`src/rtl/fp_csa_pkg.sv`:
```
// Shared types and default sizes for the carry-save group accumulator.
package fp_csa_pkg;

  localparam int DEF_WIDTH = 29;
  localparam int DEF_CNT_W = 8;

  typedef enum logic [1:0] {
    IDLE = 2'd0,
    ACC  = 2'd1,
    HOLD = 2'd2
  } state_e;

endpackage

```
`src/rtl/csa_accum_csa32.sv`:
```
// One row of 3:2 compressors; cy is the carry vector already shifted into place.
module csa32
  import fp_csa_pkg::*;
#(
  parameter int WIDTH = DEF_WIDTH
) (
  input  logic [WIDTH-1:0] a,
  input  logic [WIDTH-1:0] b,
  input  logic [WIDTH-1:0] c,
  output logic [WIDTH-1:0] s,
  output logic [WIDTH-1:0] cy
);

  // The MSB majority would be shifted out, so it is never formed.
  logic [WIDTH-2:0] maj_lo;

  always_comb begin
    s      = a ^ b ^ c;
    maj_lo = (a[WIDTH-2:0] & b[WIDTH-2:0])
           | (a[WIDTH-2:0] & c[WIDTH-2:0])
           | (b[WIDTH-2:0] & c[WIDTH-2:0]);
    cy     = {maj_lo, 1'b0};
  end

endmodule

```
`src/rtl/csa_accum.sv`:
```
// Accumulates a group of terms in carry-save form and presents the redundant
// (sum, carry) pair to a downstream carry-select adder.
module csa_accum
  import fp_csa_pkg::*;
#(
  parameter int WIDTH = DEF_WIDTH,
  parameter int CNT_W = DEF_CNT_W
) (
  input  logic             clk,
  input  logic             rst,
  input  logic             i_valid,
  output logic             o_ready,
  input  logic [WIDTH-1:0] i_data,
  input  logic             i_last,
  output logic             o_valid,
  input  logic             i_ready,
  output logic [WIDTH-1:0] o_X_0,
  output logic [WIDTH-1:0] o_X_1,
  output logic [CNT_W-1:0] o_cnt,
  output logic             o_sat,
  output state_e           o_dbg_state
);

  // Handshakes: a transfer happens on a rising edge where valid && ready are
  // both high; a producer holding valid keeps its payload stable until then.

  localparam logic [CNT_W-1:0] CNT_MAX = '1;
  localparam logic [CNT_W-1:0] CNT_ONE = CNT_W'(1);

  state_e           state_q, state_d;
  logic [WIDTH-1:0] s_q, s_d;
  logic [WIDTH-1:0] c_q, c_d;
  logic [CNT_W-1:0] cnt_q, cnt_d;
  logic             sat_q, sat_d;
  logic             valid_q, valid_d;

  logic [WIDTH-1:0] csa_s;
  logic [WIDTH-1:0] csa_cy;
  logic             accept;
  logic             start_new;

  csa32 #(.WIDTH(WIDTH)) u_csa32 (
    .a  (s_q),
    .b  (c_q),
    .c  (i_data),
    .s  (csa_s),
    .cy (csa_cy)
  );

  always_comb begin
    o_ready   = (state_q != HOLD) || i_ready;
    accept    = i_valid && o_ready;
    // In HOLD an accepted term implies i_ready, i.e. the result left this cycle.
    start_new = accept && (state_q != ACC);

    state_d = state_q;
    s_d     = s_q;
    c_d     = c_q;
    cnt_d   = cnt_q;
    sat_d   = sat_q;

    if (start_new) begin
      s_d     = i_data;
      c_d     = '0;
      cnt_d   = CNT_ONE;
      sat_d   = 1'b0;
      state_d = i_last ? HOLD : ACC;
    end else if (accept) begin
      s_d = csa_s;
      c_d = csa_cy;
      if (cnt_q == CNT_MAX) begin
        sat_d = 1'b1;
      end else begin
        cnt_d = cnt_q + CNT_ONE;
      end
      state_d = i_last ? HOLD : ACC;
    end else if ((state_q == HOLD) && i_ready) begin
      s_d     = '0;
      c_d     = '0;
      cnt_d   = '0;
      sat_d   = 1'b0;
      state_d = IDLE;
    end

    valid_d = (state_d == HOLD);
  end

  always_ff @(posedge clk or negedge rst) begin
    if (!rst) begin
      state_q <= IDLE;
      s_q     <= '0;
      c_q     <= '0;
      cnt_q   <= '0;
      sat_q   <= 1'b0;
      valid_q <= 1'b0;
    end else begin
      state_q <= state_d;
      s_q     <= s_d;
      c_q     <= c_d;
      cnt_q   <= cnt_d;
      sat_q   <= sat_d;
      valid_q <= valid_d;
    end
  end

  assign o_X_0       = s_q;
  assign o_X_1       = c_q;
  assign o_cnt       = cnt_q;
  assign o_sat       = sat_q;
  assign o_valid     = valid_q;
  assign o_dbg_state = state_q;

endmodule

```
`config.mk`:
```
export PLATFORM = asap7
export DESIGN_NAME = csa_accum
export DESIGN_NICKNAME = d
export VERILOG_FILES = /design/src/rtl/fp_csa_pkg.sv /design/src/rtl/csa_accum_csa32.sv /design/src/rtl/csa_accum.sv
export SDC_FILE = /design/constraint.sdc
export NUM_CORES = 1
export LEC_CHECK = 0
export ABC_AREA = 1
export BUFFER_PORTS_ARGS = -buffer_cell BUFx2_ASAP7_75t_R
export CAP_MARGIN = 30
export CORE_AREA = 1 1 15.9 8.7
export CORNER = BC
export DETAILED_ROUTE_END_ITERATION = 16
export DIE_AREA = 0 0 16.9 9.7
export PLACE_DENSITY = 0.82
export SLEW_MARGIN = 40
export SYNTH_ARGS = -nofsm -noshare
export SYNTH_HDL_FRONTEND = slang
export SYNTH_HIERARCHICAL = 1
export SYNTH_MINIMUM_KEEP_SIZE = 0
export SYNTH_SLANG_ARGS = --single-unit
```
`constraint.sdc`:
```
# times in ps, capacitances in fF
create_clock -name clk -period 231 [get_ports clk]
set_input_delay 34.65 -clock clk [delete_from_list [all_inputs] [get_ports clk]]
set_output_delay 34.65 -clock clk [all_outputs]
set_load 3 [all_outputs]
```
==> summary.txt, run 1 <==
Detailed routing
  • Routed wl M3: between 500 and 600 um
  • Vias post-DR: 4597
  • M4 WL: 236 um
  • Average vias per placed instance: around 7
  • DR pass1 iterations: 5
  • M2 wire length: ~480 um
  • Residual DRC: 0
  • Final wirelength: ~1300 um
  • Routed length per instance: 1.97 um
  • Drt initial violations: 101
  • Number of routed nets with antenna violations: 0

Global routing
  • Grt total ovfl: 0
  • M2 GRT Util: 0.264
  • M4 Track Usage GR: 0.0396
  • Top Usage Layer GRT: M2
  • GRT M3 Usage: 0.176
  • Total GRT Usage: 0.101
  • Pin count of the biggest net entering global routing: 32
  • First-pass GRT wire length: around 2200 um
  • Vias in the first global route: 4336

Setup path
  • Worst r2r path cells: 4
  • Crit-path max cell delay: between 50 and 60 ps
  • Worst setup path class: reg2out
  • CP required: just under 200 ps
  • Critical R2R Capture: o_X_0[16]
  • Crit path capture: o_ready
  • Internal reg-to-reg setup slack: 31 ps
  • WP buf/inv: 2
  • CP Depth: 4
  • CP max-delay cell: DFFASRHQNx1
  • RR Startpoint: o_dbg_state[1]
  • Crit path max-delay family: flip-flops
  • CP Max Fanout: 11
  • CP arrival: 174 ps
  • Crit path launch: o_dbg_state[0]
  • Crit path cell chain: INVx3 -> NOR2x2 -> NAND2x1 -> BUFx2
  • Crit path launch type: register
  • CP Capture Type: output pin

Timing
  • Clk_skew: between 3 and 4 ps
  • Final Setup Violations: 0
  • Achievable Freq: ~4.8 GHz
  • Crit share post-route: 0.904
  • Final TNS setup: 0 ps
  • Tmin final: around 210 ps
  • Fin. Hold Viols: 0
  • RSZ-0062 raised after global routing: false
  • Worst slew pin tran: roughly 110 ps
  • Slew margin rel.: 0.666
  • Fin. max-slew vios: 0

Final layout
  • Final net count: 677
  • Area delta synth->final: 21.4%
  • Final Util: 0.661
  • Diode count: 0
  • Layout cell share with drive strength beyond 1: 0.236

Clocking
  • Clock buffer depth: 2
  • TritonCTS Sinks: 70
  • Root buffer cell: BUFx4
  • CTS tree: done
  • Depth of the CTS H-tree: 3
  • Worst skew pair latency: roughly 47 ps
  • TritonCTS buffer count: 9
  • Clock-pin slew on the worst setup and hold paths: approximately 16 ps

Flow run
  • MaxCap Viol Count: 0

Floorplanning
  • Core Box Area: 112 sq um
  • Die Ht: roughly 9.7 um
  • I/O pin count: about 110
  • Initial Util: 0.545
  • Die area: between 150 and 200 sq um
  • Die W: around 17 um
  • Std cell rows: 28

Power
  • P per Cell Area: roughly 24000 nW/um^2
  • Max IR drop VDD: ~0.0073 V
  • Leak: roughly 33 nW

Synthesis
  • Mapped Area: between 60 and 70 sq um
  • Mapped Cells: between 400 and 500
  • Netlist cell types: 27
  • Yosys reg bits: 70
  • Synthesized area per cell: approximately 0.14 sq um
  • YS warnings: 33
  • Post-synthesis sequential area ratio: 0.434

Placed design
  • Post-DP HPWL: ~1000 um
  • PortBufs: between 100 and 150
  • GP Congestion: 0.572

Status
  • Run status: complete, no violations

Hold path
  • Cells on Worst Hold Path: 2
  • HP Class: in2reg
## metrics by stage
stage / cells / hold slack [ps] / setup WS (ps) / instance area [sq um] / power [W]
final: 675 / 2.37 / 22.2 / 74.3 / 0.00175
after global routing: 675 / 0.481 / 15.8 / 74.3 / 0.00181
after CTS: 675 / 1.44 / 22.3 / 74.3 / 0.00175
after detailed placement: 659 / 39.0 / 36.8 / 72.3 / 0.00141
after global placement: 659 / 38.9 / 39.0 / 72.3 / 0.00140
after floorplan: 511 / 17.7 / 58.4 / 64.2 / 0.00122
## final cells by class
class | count | area [sq um]
clock buffer | 13 | 1.68
timing repair buffer | 119 | 8.94
fill | 585 | 38.0
multi-input combinational | 211 | 26.3
clock inverter | 2 | 0.160
tap | 56 | 1.63
inverter | 133 | 5.92
tie | 71 | 3.11
sequential | 70 | 26.5
## worst register-to-register path: cells and delay by family, from the launching register on
kind,cells,stage delay (ps)
DFF,1,70
buffers and inverters,1,42
and+or+nand+nor,1,24
AOI/OAI and AO/OA,2,49
## worst min-delay path by stage
stage,startpoint,endpoint,slack [ps]
after floorplan,rst,o_X_0[0],18
after global placement,o_X_0[22],o_X_0[22],39
after detailed placement,o_X_0[28],o_X_0[28],39
after CTS,i_last,o_valid,1
after global routing,i_last,o_valid,0.5
final,i_last,o_valid,2
## sequential cells by signal (all words and copies together) (netlist names)
| name | flops |
|---|---|
| o_X_0 | 29 |
| o_sat | 1 |
| o_cnt | 8 |
| o_valid | 1 |
| o_X_1 | 29 |
| o_dbg_state | 2 |
## logic make-up (layout without fill, tap and decap cells)
group / count (synthesis) / after routing / share of synthesized area
buffers and inverters: 159 / 267 / 0.135
AOI/OAI and AO/OA: 136 / 136 / 0.258
DFF: 70 / 70 / 0.434
and+or+nand+nor: 45 / 45 / 0.0732
adders and majority gates: 28 / 28 / 0.0935
other: 2 / 71 / 0.00143
xor gates and xnor gates: 2 / 2 / 0.00572
## layout by cell type, fill, tap and decap left out, drive strengths merged, types with 2 or more instances in the layout
cell type,instances
AO32,30
FA,28
AO21,31
BUF,132
NOR2,13
OA21,4
TIEHI,70
XOR2,2
DFFASRHQN,70
OAI21,41
NAND2,26
OAI22,29
INV,135
NAND3,3
## synthesized netlist by cell type, drive strengths merged
master     instances  share of area
INV              133          0.097
DFFASRHQN         70           0.43
OAI21             41          0.078
AO21              31          0.044
AO32              30          0.057
OAI22             29          0.069
FA                28          0.093
BUF               26          0.038
NAND2             26          0.040
NOR2              13          0.020
OA21               4         0.0067
NAND3              3         0.0079
XOR2               2         0.0057
AND2               1         0.0014
AOI21              1         0.0019
NOR3               1         0.0026
OR4                1         0.0017
TIEHI              1        0.00072
TIELO              1        0.00072
## where the power goes
part / internal, W / total [W] / switching [W]
sequential: 0.000486 / 0.000552 / 0.0000664
clock: 0.000185 / 0.000348 / 0.000164
combinational: 0.000316 / 0.000849 / 0.000533
## timing repair
| action | 4_1_cts | 5_1_grt |
|---|---|---|
| endpoints found under the setup margin | 0 | 0 |
| setup buffers | 0 | 0 |
| resized for setup | 0 | 0 |
| hold buffers | 1 | 0 |
| endpoints found under the hold margin | 8 | 0 |
## routing by layer
metal / vias to the layer above / part of all wire
M1: 1613 / -
M2: 2455 / 0.36
M3: 475 / 0.43
M4: 54 / 0.18
M5: 0 / 0.026
M6: 0 / 0
M7: - / 0
(Power assumes the default switching activity.)
==> inputs of run 2 (changes only) <==
--- a/config.mk
+++ b/config.mk
@@ -13,6 +13,8 @@
 export DETAILED_ROUTE_END_ITERATION = 16
 export DIE_AREA = 0 0 16.9 9.7
 export PLACE_DENSITY = 0.82
+export RECOVER_POWER = 50
+export REMOVE_ABC_BUFFERS = 1
 export SLEW_MARGIN = 40
 export SYNTH_ARGS = -nofsm -noshare
 export SYNTH_HDL_FRONTEND = slang
==> run 2 against run 1 <==
Effect of this change: cell count down 0.15%; hold slack better by 1.0 ps; clock-buffer cell count up 2; register-to-register slack worse by 17 ps; clock power up 12%; global-route usage up 0.21 points; flip-flop and latch count unchanged; largest cell class unchanged.
==> summary.txt, run 2 (synthesis results as in run 1) <==
Floorplanning
  • Initial Util: 0.545 (unchanged)
  • Die Ht: 9.70 um (unchanged)
  • Core Box Area: 112 sq um (unchanged)
  • Die W: 16.9 um (unchanged)
  • Die area: 164 sq um (unchanged)
  • I/O pin count: 105 (unchanged)
  • Std cell rows: 28 (unchanged)

Power
  • Power share of the clock group: 0.217 (+0.018)
  • Switching power: 0.000766 W (+0.36%)
  • Final Power: 0.00179 W (+2.5%)
  • Internal: 0.00103 W (+4.2%)
  • Sw Ratio: 0.427 (-0.00930)
  • P per Cell Area: 24100 nW/um^2 (+2.4%)
  • Reg power frac: 0.309 (-0.007)
  • Leak: 32.9 nW (+0.34%)
  • Max IR drop VDD: 0.00702 V (-4.1%)
  • Combinational fraction of design power: 0.474 (-0.011)

Placed design
  • PortBufs: 104 (unchanged)
  • GP Congestion: 0.573 (+0.19%)
  • Placed instance area: 72.2 sq um (-0.20%)
  • Post-DP HPWL: 1000 um (-1.7%)

Setup path
  • CP Capture Type: output pin
  • CP arrival: 189 ps (+15 ps)
  • Worst setup path class: reg2out
  • Crit-path max cell delay: 53 ps (-3 ps)
  • Crit path launch type: register
  • CP max-delay cell: DFFASRHQNx1
  • Crit path cell chain: INVx3 -> BUFx3 -> BUFx2
  • CP Max Fanout: 19 (+8)
  • CP required: 196 ps (about the same)

Final layout
  • Diode count: 0 (unchanged)
  • Layout cell share with drive strength beyond 1: 0.233 (-0.00285)
  • Final net count: 675 (-0.30%)
  • Leading cell types in the layout, fill and taps excluded: 130 x INVx1, 107 x BUFx2, 70 x DFFASRHQNx1, 70 x TIEHIx1, 41 x OAI21x1
  • Area delta synth->final: 21.6%
  • Most common cell after layout, fill and taps aside: INVx1
  • Final instance area: 74.3 sq um (+0.12%)

Clocking
  • Worst skew pair latency: 47 ps (about the same)
  • CTS tree: done
  • Depth of the CTS H-tree: 3 (unchanged)
  • Root buffer cell: BUFx4
  • TritonCTS Sinks: 70 (unchanged)
  • Clock buffer depth: 2 (unchanged)
  • TritonCTS buffer count: 9 (unchanged)
  • Clock-pin slew on the worst setup and hold paths: 17 ps (about the same)

Global routing
  • Pin count of the biggest net entering global routing: 71 (+120%)
  • First-pass GRT wire length: 2170 um (+0.79%)
  • Vias in the first global route: 4282 (-1.2%)
  • Grt total ovfl: 0 (unchanged)
  • Total GRT Usage: 0.103 (+0.00209)

Timing
  • Fin. max-slew vios: 0 (unchanged)
  • RSZ-0062 raised after global routing: false
  • Worst slew pin tran: 261 ps (+154 ps)
  • Tmin final: 223 ps (+14.7 ps)
  • Crit share post-route: 0.967 (+0.0635)
  • Final Setup Violations: 0 (unchanged)
  • Fin. Hold Viols: 0 (unchanged)
  • Clk_skew: 2.91 ps (-0.104 ps)
  • Achievable Freq: 4.47 GHz (-6.6%)
  • Slew margin rel.: 0.184 (-0.481)

Detailed routing
  • Residual DRC: 0 (unchanged)
  • Average vias per placed instance: 7.03 (+3.2%)
  • DR pass1 iterations: 3 (-2)
  • Number of routed nets with antenna violations: 0 (unchanged)
  • Drt initial violations: 133 (+32%)
  • M2 wire length: 521 um (+7.9%)
  • Routed length per instance: 2.03 um (+3.5%)
  • M4 WL: 222 um (-5.9%)
  • Final wirelength: 1370 um (+3.3%)
  • Vias post-DR: 4736 (+3.0%)
  • Routed wl M3: 592 um (+3.3%)

Status
  • Run status: complete, no violations

Hold path
  • HP Class: in2reg

Flow run
  • MaxCap Viol Count: 0 (unchanged)
-- run 2: repair_timing --
| action | in CTS | in global routing |
|---|---|---|
| resized for setup | 0 | 0 |
| hold buffers | 0 | 1 |
| setup buffers | 0 | 1 |
| endpoints found under the hold margin | 0 | 2 |
| endpoints found under the setup margin | 0 | 1 |
-- run 2: worst paths after layout --
kind / from / to / slack [ps] / depth (start not counted)
max in group asynchronous: rst / o_X_0[22] / 121 / 3
hold / removal: i_last / o_valid / 3 / 2
setup reg to reg: o_dbg_state[1] / o_X_0[13] / 14 / 5
setup / recovery: o_dbg_state[0] / o_dbg_state[0] / 8 / 3
hold reg to reg: o_X_0[7] / o_X_0[7] / 40 / 1
min in group asynchronous: rst / o_X_1[14] / 49 / 3
-- run 2: stage by stage --
stage | std cells | setup TNS [ps] | util | setup slack [ps] | hold slack, ps
6_report | 674 | 0 | 0.662 | 7.52 | 3.39
3_3_place_gp | 656 | 0 | 0.643 | 28.1 | 39.0
2_1_floorplan | 485 | -8310 | - | -144 | 17.7
3_5_place_dp | 656 | 0 | 0.643 | 23.7 | 38.8
5_1_grt | 674 | 0 | 0.662 | 1.99 | 0.336
4_1_cts | 672 | 0 | 0.662 | 3.89 | 2.09
-- run 2: worst max-delay path: cells and delay by family (launching register included) --
family / cells / cell delay (ps)
buffers and inverters: 3 / 81
DFF: 1 / 53
-- run 2: cell type report --
cell class | instances | area (sq um)
fill | 604 | 37.9
tie | 71 | 3.11
inverter | 133 | 5.92
clock inverter | 1 | 0.0729
multi-input combinational | 211 | 26.2
sequential | 70 | 26.5
clock buffer | 15 | 2.04
timing repair buffer | 117 | 8.81
tap | 56 | 1.63
-- run 2: layer usage --
metal	global-route usage	share of wire	vias up
M7	0	0	-
M6	0	0	0
M5	0.0224	0.025	0
M4	0.0415	0.16	56
M3	0.177	0.43	444
M2	0.272	0.38	2624
M1	-	-	1612
-- run 2: power by group through the flow --
stage / combinational [W] / clock, W / sequential (W)
after floorplan: 0.000641 / 0 / 0.000560
after global placement: 0.000838 / 0 / 0.000561
after detailed placement: 0.000848 / 0 / 0.000562
after CTS: 0.000850 / 0.000392 / 0.000553
after global routing: 0.000890 / 0.000408 / 0.000559
final: 0.000850 / 0.000389 / 0.000555
==> inputs of run 3 (changes only) <==
--- a/config.mk
+++ b/config.mk
@@ -12,7 +12,7 @@
 export CORNER = BC
 export DETAILED_ROUTE_END_ITERATION = 16
 export DIE_AREA = 0 0 16.9 9.7
-export PLACE_DENSITY = 0.82
+export PLACE_DENSITY = 0.79
 export RECOVER_POWER = 50
 export REMOVE_ABC_BUFFERS = 1
 export SLEW_MARGIN = 40
==> run 3 against run 2 <==
Effect of this change: total power is 2.8% lower; non-clock buffer count is 2 higher; wire length is 0.15% higher; clock-buffer cell count is 1 lower; flip-flop and latch count stayed put; sequential share of layout area hardly changed; first-iteration DRC count is 20% higher; setup slack better by 11 ps; maximum frequency is 5.2% higher; die area stayed put.
==> summary.txt, run 3 (synthesis results as in run 1) <==
Setup path
  • Crit-path max cell delay: 56 ps (+3 ps)
  • CP required: 196 ps (about the same)
  • CP arrival: 178 ps (-11 ps)
  • WP buf/inv: 2 (-1)
  • Crit path max-delay family: flip-flops
  • CP Depth: 4 (+1)
  • Crit path cell chain: INVx3 -> NOR2x2 -> NAND2x1 -> BUFx2
  • CP Max Fanout: 16 (-3)
  • Crit path launch type: register
  • Worst r2r path cells: 6 (+1)
  • CP max-delay cell: DFFASRHQNx1
  • Worst setup path class: reg2out
  • CP Capture Type: output pin

Timing
  • Slew margin rel.: 0.659 (+0.475)
  • Fin. Hold Viols: 0 (unchanged)
  • Worst slew pin tran: 109 ps (-152 ps)
  • Crit share post-route: 0.919 (-0.0481)
  • Fin. max-slew vios: 0 (unchanged)
  • Final Setup Violations: 0 (unchanged)
  • Achievable Freq: 4.71 GHz (+5.2%)
  • Tmin final: 212 ps (-11.1 ps)
  • Clk_skew: 2.49 ps (-0.426 ps)
  • RSZ-0062 raised after global routing: false
  • Final WS setup: 18.6 ps (+11.1 ps)

Floorplanning
  • Die W: 16.9 um (unchanged)
  • Die area: 164 sq um (unchanged)
  • Initial Util: 0.545 (unchanged)
  • I/O pin count: 105 (unchanged)
  • Die Ht: 9.70 um (unchanged)
  • Core Box Area: 112 sq um (unchanged)
  • Std cell rows: 28 (unchanged)

Placed design
  • Post-DP HPWL: 1050 um (+4.2%)
  • PortBufs: 104 (unchanged)
  • GP Congestion: 0.560 (-2.2%)
  • Place WS: 29.7 ps (+6.03 ps)

Global routing
  • Pin count of the biggest net entering global routing: 32 (-55%)
  • Vias in the first global route: 4395 (+2.6%)
  • First-pass GRT wire length: 2230 um (+3.0%)
  • Total GRT Usage: 0.105 (+0.00191)
  • Grt total ovfl: 0 (unchanged)

Final layout
  • Leading cell types in the layout, fill and taps excluded: 130 x INVx1, 109 x BUFx2, 70 x DFFASRHQNx1, 70 x TIEHIx1, 41 x OAI21x1
  • Diode count: 0 (unchanged)
  • Most common cell after layout, fill and taps aside: INVx1
  • Layout cell share with drive strength beyond 1: 0.235 (+0.00162)
  • Final net count: 677 (+0.30%)
  • Final Util: 0.662 (about the same)
  • Area delta synth->final: 21.5% (about the same)

Hold path
  • HP Class: in2reg
  • Cells on Worst Hold Path: 2 (unchanged)

Clocking
  • Worst skew pair latency: 46 ps (about the same)
  • Root buffer cell: BUFx4
  • CTS tree: done
  • Depth of the CTS H-tree: 3 (unchanged)
  • Post-cts gate resize count: 0 (unchanged)
  • Clock-pin slew on the worst setup and hold paths: 16 ps (about the same)
  • Clock buffer depth: 2 (unchanged)
  • TritonCTS Sinks: 70 (unchanged)
  • TritonCTS buffer count: 9 (unchanged)

Detailed routing
  • Residual DRC: 0 (unchanged)
  • Vias post-DR: 4672 (-1.4%)
  • Final wirelength: 1370 um (+0.15%)
  • Average vias per placed instance: 6.93 (-1.4%)
  • DR pass1 iterations: 4 (+1)
  • Number of routed nets with antenna violations: 0 (unchanged)
  • Routed length per instance: 2.04 um (+0.15%)
  • Drt initial violations: 159 (+20%)

Power
  • P per Cell Area: 23500 nW/um^2 (-2.7%)
  • Power share of the clock group: 0.194 (-0.023)
  • Combinational fraction of design power: 0.488 (+0.014)
  • Max IR drop VDD: 0.00603 V (-14%)
  • Internal: 0.000988 W (-3.9%)
  • Leak: 32.8 nW (-0.11%)
  • Reg power frac: 0.318 (+0.009)
  • Switching power: 0.000756 W (-1.3%)
  • Sw Ratio: 0.433 (+0.00650)
  • Final Power: 0.00174 W (-2.8%)

Status
  • Run status: complete, no violations

Flow run
  • MaxCap Viol Count: 0 (unchanged)
==> run 3: layout make-up <==
cell class | count | area, sq um
fill | 559 | 38.0
sequential | 70 | 26.5
multi-input combinational | 211 | 26.3
timing repair buffer | 119 | 9.07
inverter | 133 | 5.92
tie | 71 | 3.11
clock buffer | 14 | 1.75
tap | 56 | 1.63
==> run 3: power by group through the flow <==
| stage | sequential (W) | combinational [W] | clock, W |
|---|---|---|---|
| after floorplan | 0.000560 | 0.000641 | 0 |
| after global placement | 0.000561 | 0.000842 | 0 |
| after detailed placement | 0.000561 | 0.000852 | 0 |
| after CTS | 0.000553 | 0.000854 | 0.000340 |
| after global routing | 0.000558 | 0.000892 | 0.000354 |
| final | 0.000554 | 0.000851 | 0.000339 |
==> run 3: what timing repair did <==
item | in CTS | in global routing
hold buffers | 1 | 1
setup buffers | 0 | 0
setup endpoints to repair | 0 | 0
hold endpoints to repair | 4 | 1
==> run 3: worst register-to-register path: cells and delay by family (launching register included) <==
kind	cells	stage delay [ps]
buf+inv	2	59
simple gates	3	47
compound gates	1	30
flops	1	56
==> run 3: stage by stage <==
stage                     cell area [sq um]  setup TNS (ps)  std cells  hold slack [ps]
after floorplan                        61.8           -8310        485             17.7
after global placement                 72.5               0        658             39.1
after detailed placement               72.5               0        658             38.8
after CTS                              74.3               0        673            0.166
after global routing                   74.3               0        674             5.04
final                                  74.3               0        674             6.57
==> run 3: layer usage <==
layer / wire (um) / vias to the layer above / share of wire / track usage
M1: - / 1613 / - / -
M2: 472 / 2541 / 0.34 / 0.274
M3: 605 / 458 / 0.44 / 0.182
M4: 254 / 60 / 0.18 / 0.0437
M5: 40 / 0 / 0.029 / 0.0234
M6: 0 / 0 / 0 / 0
M7: 0 / - / 0 / 0
==> run 3: final timing paths <==
path	from	slack, ps	to
worst max-delay path	o_dbg_state[0]	19	o_ready
worst min-delay path	i_valid	7	o_valid
worst max register to register	o_dbg_state[0]	23	o_X_0[24]
worst min register to register	o_X_0[6]	40	o_X_0[6]
max in group asynchronous	rst	135	o_X_1[1]
min in group asynchronous	rst	7	o_X_1[20]
